<file path="config.mk">
export PLATFORM = ihp-sg13g2
export DESIGN_NAME = krnl_vadd_sched
export DESIGN_NICKNAME = d
export VERILOG_FILES = /design/src/rtl/krnl_vadd_sched_pkg.sv /design/src/rtl/krnl_vadd_sched_credit.sv /design/src/rtl/krnl_vadd_sched.sv
export SDC_FILE = /design/constraint.sdc
export NUM_CORES = 1
export LEC_CHECK = 0
export ABC_AREA = 1
export BUFFER_PORTS_ARGS = -buffer_cell sg13g2_buf_4
export CORE_UTILIZATION = 41
export DETAILED_ROUTE_END_ITERATION = 12
export GPL_TIMING_DRIVEN = 0
export PLACE_DENSITY = 0.7
export SETUP_SLACK_MARGIN = 0.2
export SYNTH_ARGS = -nofsm -noshare
export SYNTH_HDL_FRONTEND = slang
export SYNTH_SLANG_ARGS = --single-unit
</file>
<file path="constraint.sdc">
create_clock -name ap_clk -period 2.6 [get_ports ap_clk]
set_input_delay 0.26 -clock ap_clk [delete_from_list [all_inputs] [get_ports ap_clk]]
set_output_delay 0.26 -clock ap_clk [all_outputs]
set_load 0.1 [all_outputs]
</file>
<file path="src/rtl/krnl_vadd_sched_pkg.sv">
// Shared kernel package for the vadd command scheduler: FSM states, width
// defaults and the chunk-size helper.
package krnl_vadd_sched_pkg;

  localparam int unsigned KRNL_ADDR_W      = 64;
  localparam int unsigned KRNL_LEN_W       = 32;
  localparam int unsigned KRNL_BURST_BYTES = 4096;

  typedef enum logic [2:0] {
    IDLE,
    ISSUE_A,
    ISSUE_B,
    ISSUE_C,
    DRAIN,
    DONE
  } sched_state_e;

  // Operands are passed at 64 bits so any LEN_W up to 64 can use the helper.
  function automatic logic [63:0] min_chunk(input logic [63:0] remaining,
                                            input logic [63:0] burst);
    return (remaining < burst) ? remaining : burst;
  endfunction

endpackage

</file>
<file path="src/rtl/krnl_vadd_sched_credit.sv">
// Saturating up/down credit counter that bounds the number of write chunks
// issued but not yet responded.
module vadd_credit_cnt #(
  parameter int unsigned MAX_OUT = 4,
  parameter int unsigned CNT_W   = $clog2(MAX_OUT + 1)
) (
  input  logic clk_i,
  input  logic rst_ni,
  input  logic inc_i,
  input  logic dec_i,
  output logic zero_o,
  output logic can_issue_o
);

  localparam logic [CNT_W-1:0] MaxCnt = CNT_W'(MAX_OUT);

  logic [CNT_W-1:0] cnt_q, cnt_d;

  // Simultaneous increment and decrement cancel; a decrement at zero is dropped.
  always_comb begin
    cnt_d = cnt_q;
    if (inc_i && !dec_i && (cnt_q != MaxCnt)) begin
      cnt_d = cnt_q + CNT_W'(1);
    end else if (dec_i && !inc_i && (cnt_q != '0)) begin
      cnt_d = cnt_q - CNT_W'(1);
    end
  end

  always_ff @(posedge clk_i or negedge rst_ni) begin
    if (!rst_ni) begin
      cnt_q <= '0;
    end else begin
      cnt_q <= cnt_d;
    end
  end

  assign zero_o = (cnt_q == '0);

  // Looks at the next count so a registered valid can rise the cycle a credit frees.
  assign can_issue_o = (cnt_d < MaxCnt);

endmodule

</file>
<file path="src/rtl/krnl_vadd_sched.sv">
// vadd command scheduler: splits an ap_ctrl_hs job into burst chunks and
// issues A/B read commands and a C write command per chunk, credit-limited.
module krnl_vadd_sched
  import krnl_vadd_sched_pkg::*;
#(
  parameter int unsigned ADDR_W      = KRNL_ADDR_W,
  parameter int unsigned LEN_W       = KRNL_LEN_W,
  parameter int unsigned DATA_BYTES  = 64,
  parameter int unsigned BURST_BYTES = KRNL_BURST_BYTES,
  parameter int unsigned MAX_OUT     = 4
) (
  input  logic              ap_clk,
  input  logic              ap_rst_n,
  input  logic              ap_start,
  output logic              ap_idle,
  output logic              ap_ready,
  output logic              ap_done,
  input  logic [ADDR_W-1:0] base_a,
  input  logic [ADDR_W-1:0] base_b,
  input  logic [ADDR_W-1:0] base_c,
  input  logic [LEN_W-1:0]  len_bytes,
  output logic              rd_cmd_valid,
  input  logic              rd_cmd_ready,
  output logic [ADDR_W-1:0] rd_cmd_addr,
  output logic [LEN_W-1:0]  rd_cmd_bytes,
  output logic              rd_cmd_sel,
  output logic              wr_cmd_valid,
  input  logic              wr_cmd_ready,
  output logic [ADDR_W-1:0] wr_cmd_addr,
  output logic [LEN_W-1:0]  wr_cmd_bytes,
  input  logic              wr_resp
);

  sched_state_e      state_q, state_d;
  logic [ADDR_W-1:0] cur_a_q, cur_a_d, cur_b_q, cur_b_d, cur_c_q, cur_c_d;
  logic [LEN_W-1:0]  rem_q, rem_d, chunk_q, chunk_d;
  logic [LEN_W-1:0]  len_floor;

  logic              idle_q, idle_d, done_q, done_d;
  logic              rd_valid_q, rd_valid_d, rd_sel_q, rd_sel_d;
  logic [ADDR_W-1:0] rd_addr_q, rd_addr_d;
  logic [LEN_W-1:0]  rd_bytes_q, rd_bytes_d;
  logic              wr_valid_q, wr_valid_d;
  logic [ADDR_W-1:0] wr_addr_q, wr_addr_d;
  logic [LEN_W-1:0]  wr_bytes_q, wr_bytes_d;

  logic rd_hs, wr_hs, cnt_zero, can_issue;

  assign rd_hs     = rd_valid_q && rd_cmd_ready;
  assign wr_hs     = wr_valid_q && wr_cmd_ready;
  assign len_floor = len_bytes & ~LEN_W'(DATA_BYTES - 1);

  vadd_credit_cnt #(
    .MAX_OUT(MAX_OUT)
  ) u_credit (
    .clk_i      (ap_clk),
    .rst_ni     (ap_rst_n),
    .inc_i      (wr_hs),
    .dec_i      (wr_resp),
    .zero_o     (cnt_zero),
    .can_issue_o(can_issue)
  );

  // A zero-length job passes through DRAIN (credits are already zero) so its
  // ap_done lands on the same cycle-2 slot as every other DRAIN exit.
  always_comb begin
    state_d = state_q;
    cur_a_d = cur_a_q;
    cur_b_d = cur_b_q;
    cur_c_d = cur_c_q;
    rem_d   = rem_q;
    chunk_d = chunk_q;
    unique case (state_q)
      IDLE: begin
        if (ap_start) begin
          cur_a_d = base_a;
          cur_b_d = base_b;
          cur_c_d = base_c;
          rem_d   = len_floor;
          state_d = (len_floor == '0) ? DRAIN : ISSUE_A;
        end
      end
      ISSUE_A: if (rd_hs) state_d = ISSUE_B;
      ISSUE_B: if (rd_hs) state_d = ISSUE_C;
      ISSUE_C: begin
        if (wr_hs) begin
          cur_a_d = cur_a_q + ADDR_W'(chunk_q);
          cur_b_d = cur_b_q + ADDR_W'(chunk_q);
          cur_c_d = cur_c_q + ADDR_W'(chunk_q);
          rem_d   = rem_q - chunk_q;
          state_d = (rem_q == chunk_q) ? DRAIN : ISSUE_A;
        end
      end
      DRAIN:   if (cnt_zero) state_d = DONE;
      DONE:    state_d = IDLE;
      default: state_d = IDLE;
    endcase
    if ((state_d == ISSUE_A) && (state_q != ISSUE_A)) begin
      chunk_d = LEN_W'(min_chunk(64'(rem_d), 64'(BURST_BYTES)));
    end
  end

  // Outputs are registered from next-state values so commands appear the
  // cycle the FSM enters the issuing state.
  always_comb begin
    idle_d     = (state_d == IDLE);
    done_d     = (state_d == DONE);
    rd_valid_d = ((state_d == ISSUE_A) && can_issue) || (state_d == ISSUE_B);
    rd_sel_d   = (state_d == ISSUE_B);
    rd_addr_d  = rd_addr_q;
    rd_bytes_d = rd_bytes_q;
    wr_valid_d = (state_d == ISSUE_C);
    wr_addr_d  = wr_addr_q;
    wr_bytes_d = wr_bytes_q;
    if (state_d == ISSUE_A) begin
      rd_addr_d  = cur_a_d;
      rd_bytes_d = chunk_d;
    end else if (state_d == ISSUE_B) begin
      rd_addr_d  = cur_b_d;
      rd_bytes_d = chunk_d;
    end
    if (state_d == ISSUE_C) begin
      wr_addr_d  = cur_c_d;
      wr_bytes_d = chunk_d;
    end
  end

  always_ff @(posedge ap_clk or negedge ap_rst_n) begin
    if (!ap_rst_n) begin
      state_q    <= IDLE;
      cur_a_q    <= '0;
      cur_b_q    <= '0;
      cur_c_q    <= '0;
      rem_q      <= '0;
      chunk_q    <= '0;
      idle_q     <= 1'b1;
      done_q     <= 1'b0;
      rd_valid_q <= 1'b0;
      rd_sel_q   <= 1'b0;
      rd_addr_q  <= '0;
      rd_bytes_q <= '0;
      wr_valid_q <= 1'b0;
      wr_addr_q  <= '0;
      wr_bytes_q <= '0;
    end else begin
      state_q    <= state_d;
      cur_a_q    <= cur_a_d;
      cur_b_q    <= cur_b_d;
      cur_c_q    <= cur_c_d;
      rem_q      <= rem_d;
      chunk_q    <= chunk_d;
      idle_q     <= idle_d;
      done_q     <= done_d;
      rd_valid_q <= rd_valid_d;
      rd_sel_q   <= rd_sel_d;
      rd_addr_q  <= rd_addr_d;
      rd_bytes_q <= rd_bytes_d;
      wr_valid_q <= wr_valid_d;
      wr_addr_q  <= wr_addr_d;
      wr_bytes_q <= wr_bytes_d;
    end
  end

  assign ap_idle      = idle_q;
  assign ap_done      = done_q;
  assign ap_ready     = done_q;
  assign rd_cmd_valid = rd_valid_q;
  assign rd_cmd_sel   = rd_sel_q;
  assign rd_cmd_addr  = rd_addr_q;
  assign rd_cmd_bytes = rd_bytes_q;
  assign wr_cmd_valid = wr_valid_q;
  assign wr_cmd_addr  = wr_addr_q;
  assign wr_cmd_bytes = wr_bytes_q;

endmodule

</file>
==> run summary, run 1 <==
Status - finished with violations
Failing checks - max-fanout violations, negative setup slack
Clock tree buffer depth - 3
Min Tclk post-route - 3786 ps
Setup crit start - chunk_q[1]$_DFF_PN0_
Final net count - 5,209
RSZ-0062 raised after global routing - yes
Initial Utilization - 41.65%
Metal3 Usage GRT - 25.48%
Largest family of logic cells by synthesized area - simple AND/OR/NAND/NOR gates
Most frequent cells in the layout - 671 x buf_1, 662 x nand2_1, 468 x buf_4, 456 x dfrbpq_1, 397 x inv_1
Clock-pin slew on the worst setup and hold paths - 30 ps
# Taps - 0
Initial DRC count - 2,491
Share of the synthesized area in the top cell type - 44.13%
Final TNS setup - -161,360 ps
Filler instances - 6,613
Setup crit end - wr_cmd_addr[1]$_DFFE_PN0P_
Slowest stage delay, CP - 190 ps
Antenna violations before repair - 1
Critical Path AT - 4010 ps
Final hold viol count - 0
Setup crit end kind - flip-flop
Final core occ - 56.33%
Mux contribution to synthesized area - 2.991%
Metal2 Track Usage GR - 32.32%
Gr usage total - 14.88%
Root Buffer - buf_16
Buffer and inverter count on the worst path - 43
Crit Path Class - flip-flop to flip-flop
Worst Max-Slew Pin Slew - 456.1 ps
Crit path top cell by count - buf_2
Post-synthesis average cell area - 13.82 um^2
Levels on crit path - 48
Skew-Pair Late Insertion Delay - 360 ps
CP required - 2830 ps
I/O pin total - 428
Syn Std Cell Area - 50,960 um^2
Simple-gate share of the synthesized area - 30.36%
Pin count of the biggest net entering global routing - 17
Global-route wire length before repair - 245,800 um
#FFs+latches synth - 459
ANT nets after route - 0
Diodes inserted - 0
CTS tree - built
Drt total wl - 179,100 um
Number of global-route vias before repair - 30,030
Slew headroom - 81.81%
Grt ovf - 0
Routed vias/inst - 6.354
Die Wd - 387.6 um
Final Total Pwr - 0.03886 W
Worst IR Drop VDD - 27,940 uV
Cell Pwr Density - 563.8 nW/um^2
Most common cell after layout, fill and taps aside - buf_1
Min-Delay Path Class - input port to flip-flop
Detailed Place HPWL - 138,900 um
Die height - 387.6 um
Maximum fanout along the worst path - 5
Share of cells above drive strength 1 - 23.33%
Synth Warn # - 1
Metal4 Usage GRT - 2.359%
Placed cell area - 58,690 um^2
Area growth, synth to finish - 35.25%
Syn Inst Count - 3,688
Sequential share of the synthesized area - 44.13%
Fin area - 68,930 um^2
Cell taking the most area after synthesis - dfrbpq_1
Fin crit share - 145.6%
DRC errors left - 0
Most used flip-flop cell after synthesis - dfrbpq_1
Syn_nets - 3,918
Dominant cells by area after synthesis - dfrbpq_1 44%, nand2_1 11%, nor2_1 5.0%
Total die area - 150,200 um^2
Routability cong. - 0.5970
Slowest-stage cell, CP - dfrbpq_2
Drt pass-1 iters - 5
Post-DR wirelength/cell - 35.94 um
Worst R2R Setup Slack - -1190 ps
Max Cap Violations - 0
Clk_skew - 45.32 ps
Clk sinks - 459
Worst reg2reg path startpoint - chunk_q[1]$_DFF_PN0_
Reg2reg path depth - 48
Startpoint types - flip-flop
Final WS setup - -1186 ps
Max-slew violations - 0
Max Fclk - 264.2 MHz
Crit path max-delay family - buffers and inverters
CTS buffer count - 75
Routed vias - 31,670
Leakage power total - 3884 nW
WHS Path Cells - 3
Gr busiest metal - Metal2
# port buffers - 421
Crit Reg-Reg Endpoint - wr_cmd_addr[1]$_DFFE_PN0P_
Post-synthesis xor/xnor area fraction - 2.080%
Setup violators final - 327
Cell Rows - 92
Max-fanout violation count - 1
CTS H-tree depth - 4
Post-synthesis compound-gate area fraction - 11.55%
Core outline area - 122,400 um^2
Post-synthesis cell type count - 37
WHS - 154.6 ps
==> cell type report <==
| cell class | count | area [um^2] | area share (%) |
|---|---|---|---|
| plain buffers | 200 | 2411 | 3.498 |
| clock buffers | 82 | 3720 | 5.396 |
| inverters | 422 | 2364 | 3.430 |
| multi-input cells | 2607 | 24490 | 35.53 |
| flip-flops and latches | 459 | 22490 | 32.63 |
| repair buffers | 1214 | 13450 | 19.52 |
==> routing by layer <==
| metal | wire (um) | up-vias |
|---|---|---|
| Metal5 | 841 | - |
| Metal4 | 17780 | 60 |
| Metal3 | 83260 | 1812 |
| Metal2 | 77250 | 14780 |
| Metal1 | - | 15020 |
==> worst min path at each step <==
stage | from | to
2_1_floorplan | u_credit.cnt_q[2]$_DFF_PN0_ | u_credit.cnt_q[2]$_DFF_PN0_
3_3_place_gp | wr_cmd_bytes[2]$_DFFE_PN0P_ | wr_cmd_bytes[2]$_DFFE_PN0P_
3_5_place_dp | wr_cmd_addr[61]$_DFFE_PN0P_ | wr_cmd_addr[61]$_DFFE_PN0P_
4_1_cts | base_b[34] | cur_b_q[34]$_DFF_PN0_
5_1_grt | base_b[41] | cur_b_q[41]$_DFF_PN0_
6_report | base_c[58] | cur_c_q[58]$_DFF_PN0_
==> what timing repair did <==
| action | in CTS | in global routing |
|---|---|---|
| setup buffers | 437 | 91 |
| endpoints found under the setup margin | 439 | 434 |
| hold buffers | 0 | 55 |
| endpoints found under the hold margin | 0 | 55 |
| pin swaps | 45 | 71 |
| gates resized for setup | 279 | 143 |
==> cells in the mapped netlist, types with 54 or more instances <==
master	count
nor2b_1	54
dfrbpq_1	459
a21oi_1	147
buf_1	136
nand2b_1	65
xnor2_1	66
mux2_1	84
nand3_1	250
inv_1	407
nor2_1	354
nand2_1	753
nand2_2	181
o21ai_1	188
a22oi_1	236
nor3_1	66
==> cell families after synthesis <==
group                     count (synthesis)
AOI/OAI and AO/OA                       592
and+or+nand+nor                        1858
xor gates and xnor gates                 73
muxes                                    84
buffers and inverters                   622
DFF                                     459
==> power by group <==
| part | total [W] | internal (W) | switching [W] |
|---|---|---|---|
| Clock | 0.00693 | 0.00458 | 0.00235 |
| Sequential | 0.0142 | 0.0131 | 0.00110 |
| Combinational | 0.0177 | 0.00606 | 0.0116 |
| Total | 0.0389 | 0.0238 | 0.0151 |
==> through the flow <==
stage | cells | setup slack, ps
CTS | 4838 | -614.0
finish | 4984 | -1186
detailed placement | 4319 | -1332
global route | 4984 | -1265
global placement | 4109 | -1030
floorplan | 3688 | -5.681
==> flip-flops by register name (all words and copies together), names as in the netlist, 3 cells and up <==
signal          count
chunk_q            32
rd_cmd_addr        64
wr_cmd_bytes       32
wr_cmd_addr        64
rem_q              32
cur_c_q            64
cur_b_q            64
state_q             3
u_credit.cnt_q      3
cur_a_q            64
rd_cmd_bytes       32
==> tightest hold or removal path, stage by stage <==
cell and delay, ps:
buf_4 60, a22oi_1 70, nand2_2 50
Note: power is estimated with default switching activity, not from simulation.
==> inputs of run 2 (changes only) <==
ABC_AREA = 0   (was 1)
PLACE_DENSITY = 0.69   (was 0.7)
clock period = 3.3 ns   (was 2.6 ns; I/O delays follow)
==> run 2 against run 1 <==
  * Via count rose by 11%
  * Non-clock buffer count decreased by 169
  * The flow finishes with violations (max-fanout violations)
  * Clock power down 20%
  * Clock-buffer cell count unchanged
  * Maximum frequency is 21% higher
  * Flip-flop and latch count stayed put
==> run summary, run 2 <==
Status - finished with violations
Failing checks - max-fanout violations
RSZ-0062 raised after global routing - yes
Clock-pin slew on the worst setup and hold paths - 30 ps
Switching Power - 0.01262 W
# port buffers - 420
Most common cell in the netlist - dfrbpq_1
#FFs+latches synth - 459
Final hold viol count - 0
Synth Warn # - 1
# Taps - 0
Max-slew violations - 0
Initial DRC count - 4,025
Post-DR wirelength/cell - 45.18 um
Clock network fraction of total power - 17.7%
Final net count - 5,093
Placed Cells - 4,746
Clock tree buffer depth - 3
Syn Std Cell Area - 56,600 um^2
Routed vias/inst - 7.252
Detailed Place HPWL - 180,100 um
Skew-Pair Late Insertion Delay - 340 ps
Min Tclk post-route - 3117 ps
Area growth, synth to finish - 23.84%
Crit Reg-Reg Endpoint - rd_cmd_bytes[12]$_DFFE_PN0P_
Clk_skew - 12.91 ps
Diodes inserted - 0
Sequential share of the synthesized area - 39.73%
Share of cells above drive strength 1 - 16.95%
Setup crit end - rd_cmd_bytes[12]$_DFFE_PN0P_
Drt pass-1 iters - 5
Cell Rows - 97
Worst IR Drop VDD - 8833 uV
Post-synthesis average cell area - 14.11 um^2
Hold Startpoint - base_c[42]
Final core occ - 51.52%
Post-synthesis cell type count - 35
Startpoint types - flip-flop
Die Wd - 406.5 um
Setup violators final - 0
Drt total wl - 219,900 um
Total die area - 165,300 um^2
ANT nets after route - 0
Antenna violations before repair - 0
Root Buffer - buf_16
CTS buffer count - 75
Slowest-stage cell, CP - or4_1
I/O pin total - 428
Fin cells - 4,868
Max-fanout violation count - 1
Initial Utilization - 41.60%
Switching share of total power - 40.40%
Internal power - 0.01861 W
Maximum fanout along the worst path - 8
Worst R2R Setup Slack - 180 ps
Reg2reg path depth - 22
Syn_nets - 4,240
Clk sinks - 459
Post-synth top cells - 459 x dfrbpq_1, 418 x nand2_1, 396 x o21ai_1
Gate power share - 47.2%
Grt ovf - 0
Critical Path AT - 3310 ps
Slowest stage delay, CP - 250 ps
Number of global-route vias before repair - 32,520
Global-route wire length before repair - 296,400 um
Crit path top cell by count - buf_8
Share of the synthesized area in the top cell type - 39.73%
Pin count of the biggest net entering global routing - 17
Most frequent cells in the layout - 553 x buf_1, 488 x buf_4, 456 x dfrbpq_1, 415 x nand2_1, 396 x o21ai_1
Dominant cells by area after synthesis - dfrbpq_1 40%, o21ai_1 6.3%, nand2_1 5.4%
Crit Path Class - flip-flop to flip-flop
Slew headroom - 78.22%
Cells along the critical path - buf_8 -> buf_16 -> xor2_1 -> or4_1 -> buf_8 -> or4_1 -> nor2_1 -> a22oi_1 -> buf_4 -> buf_4 -> a21o_1 -> buf_8 -> a221oi_1 -> buf_2 -> mux2_1 -> o21ai_1 -> or4_1 -> buf_8 -> buf_16 -> buf_16 -> nor2_2 -> a221oi_1
Routed vias - 35,300
DRC errors left - 0
Worst Max-Slew Pin Slew - 546.1 ps
Fin crit share - 94.44%
Setup crit end kind - flip-flop
Most used flip-flop cell after synthesis - dfrbpq_1
Seq pwr share - 35.1%
Min-Delay Path Class - input port to flip-flop
Worst reg2reg path startpoint - chunk_q[18]$_DFF_PN0_
Cell taking the most area after synthesis - dfrbpq_1
Die height - 406.5 um
CTS H-tree depth - 4
Syn Inst Count - 4,010
Max Fclk - 320.9 MHz
Routability cong. - 0.5504
CTS tree - built
Most common cell after layout, fill and taps aside - buf_1
CP required - 3490 ps
Max Cap Violations - 0
Core outline area - 136,000 um^2
Gr usage total - 16.73%
Leakage power total - 4588 nW
Setup crit start - chunk_q[18]$_DFF_PN0_
Cell Pwr Density - 445.6 nW/um^2
## run 2: cell types whose count changed after synthesis, sizes merged, moves of 53 or more
cell	before	now
nand2	934	418
buf	200	469
inv	422	208
o21ai	188	396
a21o	10	109
a221oi	4	88
nand3	250	167
and2	28	98
xor2	7	72
mux2	84	137
## run 2: worst min-delay path by stage
stage / endpoint / cells past startpoint / slack (ps)
global placement: wr_cmd_addr[39]$_DFFE_PN0P_ / 2 / 280
detailed placement: wr_cmd_addr[42]$_DFFE_PN0P_ / 2 / 280
global route: cur_c_q[42]$_DFF_PN0_ / 3 / 80
CTS: cur_c_q[42]$_DFF_PN0_ / 3 / 100
finish: cur_c_q[42]$_DFF_PN0_ / 3 / 170
floorplan: wr_cmd_addr[63]$_DFFE_PN0P_ / 2 / 280
## run 2: kinds of logic (layout without fill, tap and decap cells)
logic type                Yosys count  count (layout)  share of synthesized area, %
and+or+nand+nor                  1553            1553                         23.80
AOI/OAI and AO/OA                1000            1000                         18.22
buffers and inverters             677            1535                         9.131
DFF                               459             459                         39.73
xor gates and xnor gates          184             184                         4.719
muxes                             137             137                         4.392
## run 2: per-stage QoR
| stage | cell area, um^2 | total power (W) | hold WS (ps) | setup TNS [ps] | setup WS [ps] |
|---|---|---|---|---|---|
| after detailed placement | 64990 | 0.02481 | 278.3 | -151300 | -1119 |
| after global placement | 62690 | 0.02387 | 275.4 | -109300 | -599.4 |
| final | 70090 | 0.03123 | 165.7 | 0 | 183.4 |
| after CTS | 69270 | 0.03050 | 96.08 | 0 | 182.2 |
| after global routing | 70090 | 0.03222 | 82.12 | 0 | 103.0 |
| after floorplan | 56600 | 0.01940 | 284.4 | 0 | 800.9 |
## run 2: critical path: cells and delay by family (launching register included)
| kind | cells | cell delay (ps) |
|---|---|---|
| buffers and inverters | 10 | 950 |
| XOR/XNOR | 1 | 100 |
| AND/OR/NAND/NOR | 5 | 830 |
| multiplexers | 1 | 180 |
| flip-flops | 1 | 180 |
| AO/OA/AOI/OAI | 5 | 720 |
## run 2: repair_timing
| action | in CTS | in global routing |
|---|---|---|
| pin swaps | 13 | 44 |
| hold buffers | 0 | 0 |
| gates resized for setup | 141 | 115 |
| setup buffers | 14 | 26 |
| setup endpoints to repair | 352 | 237 |
## run 2: area by class of cell
type / instances / area, um^2
buffer: 469 / 4150
inverter: 208 / 1141
clock buffer: 82 / 3720
multi-input combinational: 2874 / 29100
timing repair buffer: 776 / 9488
fill: 7836 / 65950
sequential: 459 / 22490
## run 2: power by group through the flow
stage	registers (W)	clock network (W)	logic, W
after detailed placement	0.0110	0	0.0138
after global placement	0.0110	0	0.0128
after global routing	0.0111	0.00571	0.0154
after CTS	0.0109	0.00549	0.0141
final	0.0110	0.00553	0.0147
after floorplan	0.0130	0	0.00639
## run 2: routing by layer
| metal | track usage (%) | wire length (um) |
|---|---|---|
| Metal5 | 0.7228 | 4331 |
| Metal2 | 36.31 | 88690 |
| Metal4 | 3.267 | 27680 |
| Metal3 | 27.58 | 99230 |
==> inputs of run 3 (changes only) <==
CORE_ASPECT_RATIO = 0.7   (was default)
==> run 3 against run 2 <==
  * The flow still finishes with violations (max-fanout violations)
  * Critical endpoint is now rd_cmd_bytes[4]$_DFFE_PN0P_
  * Non-clock buffer count increased by 17
  * Die area grew 0.25%
  * First-iteration DRC count down 13%
  * Maximum frequency fell by 3.2%
  * Core utilization up 0.37 points
  * Clock skew up 6.7 ps
  * Sequential share of layout area shrank 0.17 points
==> run summary, run 3 (synthesized netlist as in run 2, its figures left out) <==
Crit Reg-Reg Endpoint - rd_cmd_bytes[4]$_DFFE_PN0P_
Slew headroom - 79.12%
Worst reg2reg path startpoint - rem_q[16]$_DFF_PN0_
Initial DRC count - 3,501
Buffer and inverter count on the worst path - 9
Detailed Place HPWL - 186,700 um
Number of global-route vias before repair - 33,340
Filler instances - 7,774
Die Wd - 479.1 um
Setup violators final - 0
Final hold viol count - 0
Clock tree buffer depth - 3
Internal power - 0.01871 W
Worst Max-Slew Pin Slew - 523.5 ps
Area growth, synth to finish - 24.52%
Clock-pin slew on the worst setup and hold paths - 30 ps
Switching share of total power - 40.77%
RSZ-0062 raised after global routing - yes
Levels on crit path - 21
CP required - 3500 ps
Clock network fraction of total power - 17.5%
Setup crit start - rem_q[16]$_DFF_PN0_
Routed vias - 35,230
Cell Rows - 81
Fin crit share - 97.56%
Drt total wl - 226,900 um
DRC errors left - 0
# Taps - 0
Crit path top cell by count - buf_8
WHS - 174.4 ps
I/O pin total - 428
Min-Delay Path Class - input port to flip-flop
Min Tclk post-route - 3219 ps
Slowest stage delay, CP - 340 ps
Initial Utilization - 41.68%
Drt pass-1 iters - 5
Max Fclk - 310.6 MHz
Max Cap Violations - 0
Die height - 345.9 um
# hold bufs at CTS - 0
Gr usage total - 17.01%
Root Buffer - buf_16
Cells along the critical path - buf_16 -> buf_16 -> xor2_1 -> or4_1 -> buf_8 -> or4_1 -> nand3b_1 -> a21o_1 -> buf_8 -> buf_16 -> a21o_1 -> buf_8 -> and2_1 -> a221oi_1 -> nand4_1 -> nor4_1 -> and4_2 -> buf_8 -> buf_8 -> buf_16 -> a21o_1
Most frequent cells in the layout - 544 x buf_1, 500 x buf_4, 456 x dfrbpq_1, 415 x nand2_1, 396 x o21ai_1
# port buffers - 420
Setup crit end - rd_cmd_bytes[4]$_DFFE_PN0P_
Status - finished with violations
Reg2reg path depth - 21
Cell Pwr Density - 448.3 nW/um^2
Worst IR Drop VDD - 16,750 uV
Gate power share - 47.9%
Pin count of the biggest net entering global routing - 17
Share of cells above drive strength 1 - 17.22%
Antenna violations before repair - 0
Leakage power total - 4559 nW
ANT nets after route - 0
Max-slew violations - 0
Clk_skew - 19.65 ps
Global-route wire length before repair - 304,300 um
Switching Power - 0.01288 W
Final net count - 5,110
Worst R2R Setup Slack - 80 ps
Seq pwr share - 34.6%
Core outline area - 135,800 um^2
Skew-Pair Late Insertion Delay - 340 ps
CTS buffer count - 75
Post-DR wirelength/cell - 46.43 um
CTS H-tree depth - 4
Max-fanout violation count - 1
Failing checks - max-fanout violations
Final core occ - 51.90%
Setup crit end kind - flip-flop
Most common cell after layout, fill and taps aside - buf_1
Critical Path AT - 3420 ps
Crit Path Class - flip-flop to flip-flop
Clk sinks - 459
Grt ovf - 0
Maximum fanout along the worst path - 5
Total die area - 165,700 um^2
CTS tree - built
Startpoint types - flip-flop
Routed vias/inst - 7.210
Routability cong. - 0.5806
Crit path max-delay family - simple AND/OR/NAND/NOR gates
Slowest-stage cell, CP - nand4_1
-- run 3: cell types whose count changed in the layout (fill, tap and decap cells not counted), sizes merged --
cell | before | now
antennanp | 0 | 1
buf | 1327 | 1344
-- run 3: metrics by stage --
step                      std cells  power, W  setup slack [ps]  instance area [um^2]  TNS (ps)
after detailed placement       4743   0.02501             -1243                 64970   -188750
final                          4886   0.03159             80.68                 70470         0
after CTS                      4853   0.03090             132.7                 69660         0
after global placement         4430   0.02393            -569.4                 62690   -134690
after floorplan                4010   0.01940             800.9                 56600         0
after global routing           4885   0.03246            -49.64                 70470    -765.8
-- run 3: layer usage --
metal   GRT usage [%]  vias up  wire [um]
Metal5          1.843        -       8274
Metal3          29.89     2521     107200
Metal4          2.386      337      23100
Metal1              -    15820          -
Metal2          34.15    16550      88290
-- run 3: worst min path at each step --
stage                                startpoint                     endpoint  slack, ps  cells after the start
floorplan                 cur_c_q[63]$_DFF_PN0_  wr_cmd_addr[63]$_DFFE_PN0P_        280                      2
global placement    wr_cmd_addr[62]$_DFFE_PN0P_  wr_cmd_addr[62]$_DFFE_PN0P_        280                      2
detailed placement  wr_cmd_addr[31]$_DFFE_PN0P_  wr_cmd_addr[31]$_DFFE_PN0P_        280                      2
CTS                                  base_c[20]        cur_c_q[20]$_DFF_PN0_         90                      3
global route                         base_c[51]        cur_c_q[51]$_DFF_PN0_        100                      3
finish                               base_c[50]        cur_c_q[50]$_DFF_PN0_        170                      3
-- run 3: worst register-to-register path, stage delays in order, from the launching register on --
cell and delay [ps]:
dfrbpq_2 200, buf_16 80, buf_16 70, xor2_1 120, or4_1 220, buf_8 90, or4_1 210, nand3b_1 130
a21o_1 170, buf_8 100, buf_16 70, a21o_1 130, buf_8 80, and2_1 70, a221oi_1 210, nand4_1 340
nor4_1 190, and4_2 240, buf_8 110, buf_8 80, buf_16 60, a21o_1 100
-- run 3: power groups by stage --
stage               clock [W]  combinational [W]  sequential (W)
floorplan                   0            0.00639          0.0130
global placement            0             0.0129          0.0110
detailed placement          0             0.0141          0.0110
CTS                   0.00547             0.0145          0.0109
global route          0.00568             0.0157          0.0110
finish                0.00552             0.0151          0.0109
-- run 3: cell type report --
| class | count | area, um^2 | area share (%) |
|---|---|---|---|
| inverter | 208 | 1138 | 1.614 |
| sequential | 459 | 22490 | 31.91 |
| antenna | 1 | 5.443 | 0.007724 |
| timing repair buffer | 793 | 9792 | 13.89 |
| multi-input combinational | 2874 | 29070 | 41.25 |
| clock buffer | 82 | 3720 | 5.278 |
| buffer | 469 | 4255 | 6.037 |
-- run 3: timing repair --
action	in CTS	in global routing
setup endpoints to repair	375	279
resized for setup	188	96
setup buffers	28	32
pin swaps	25	34
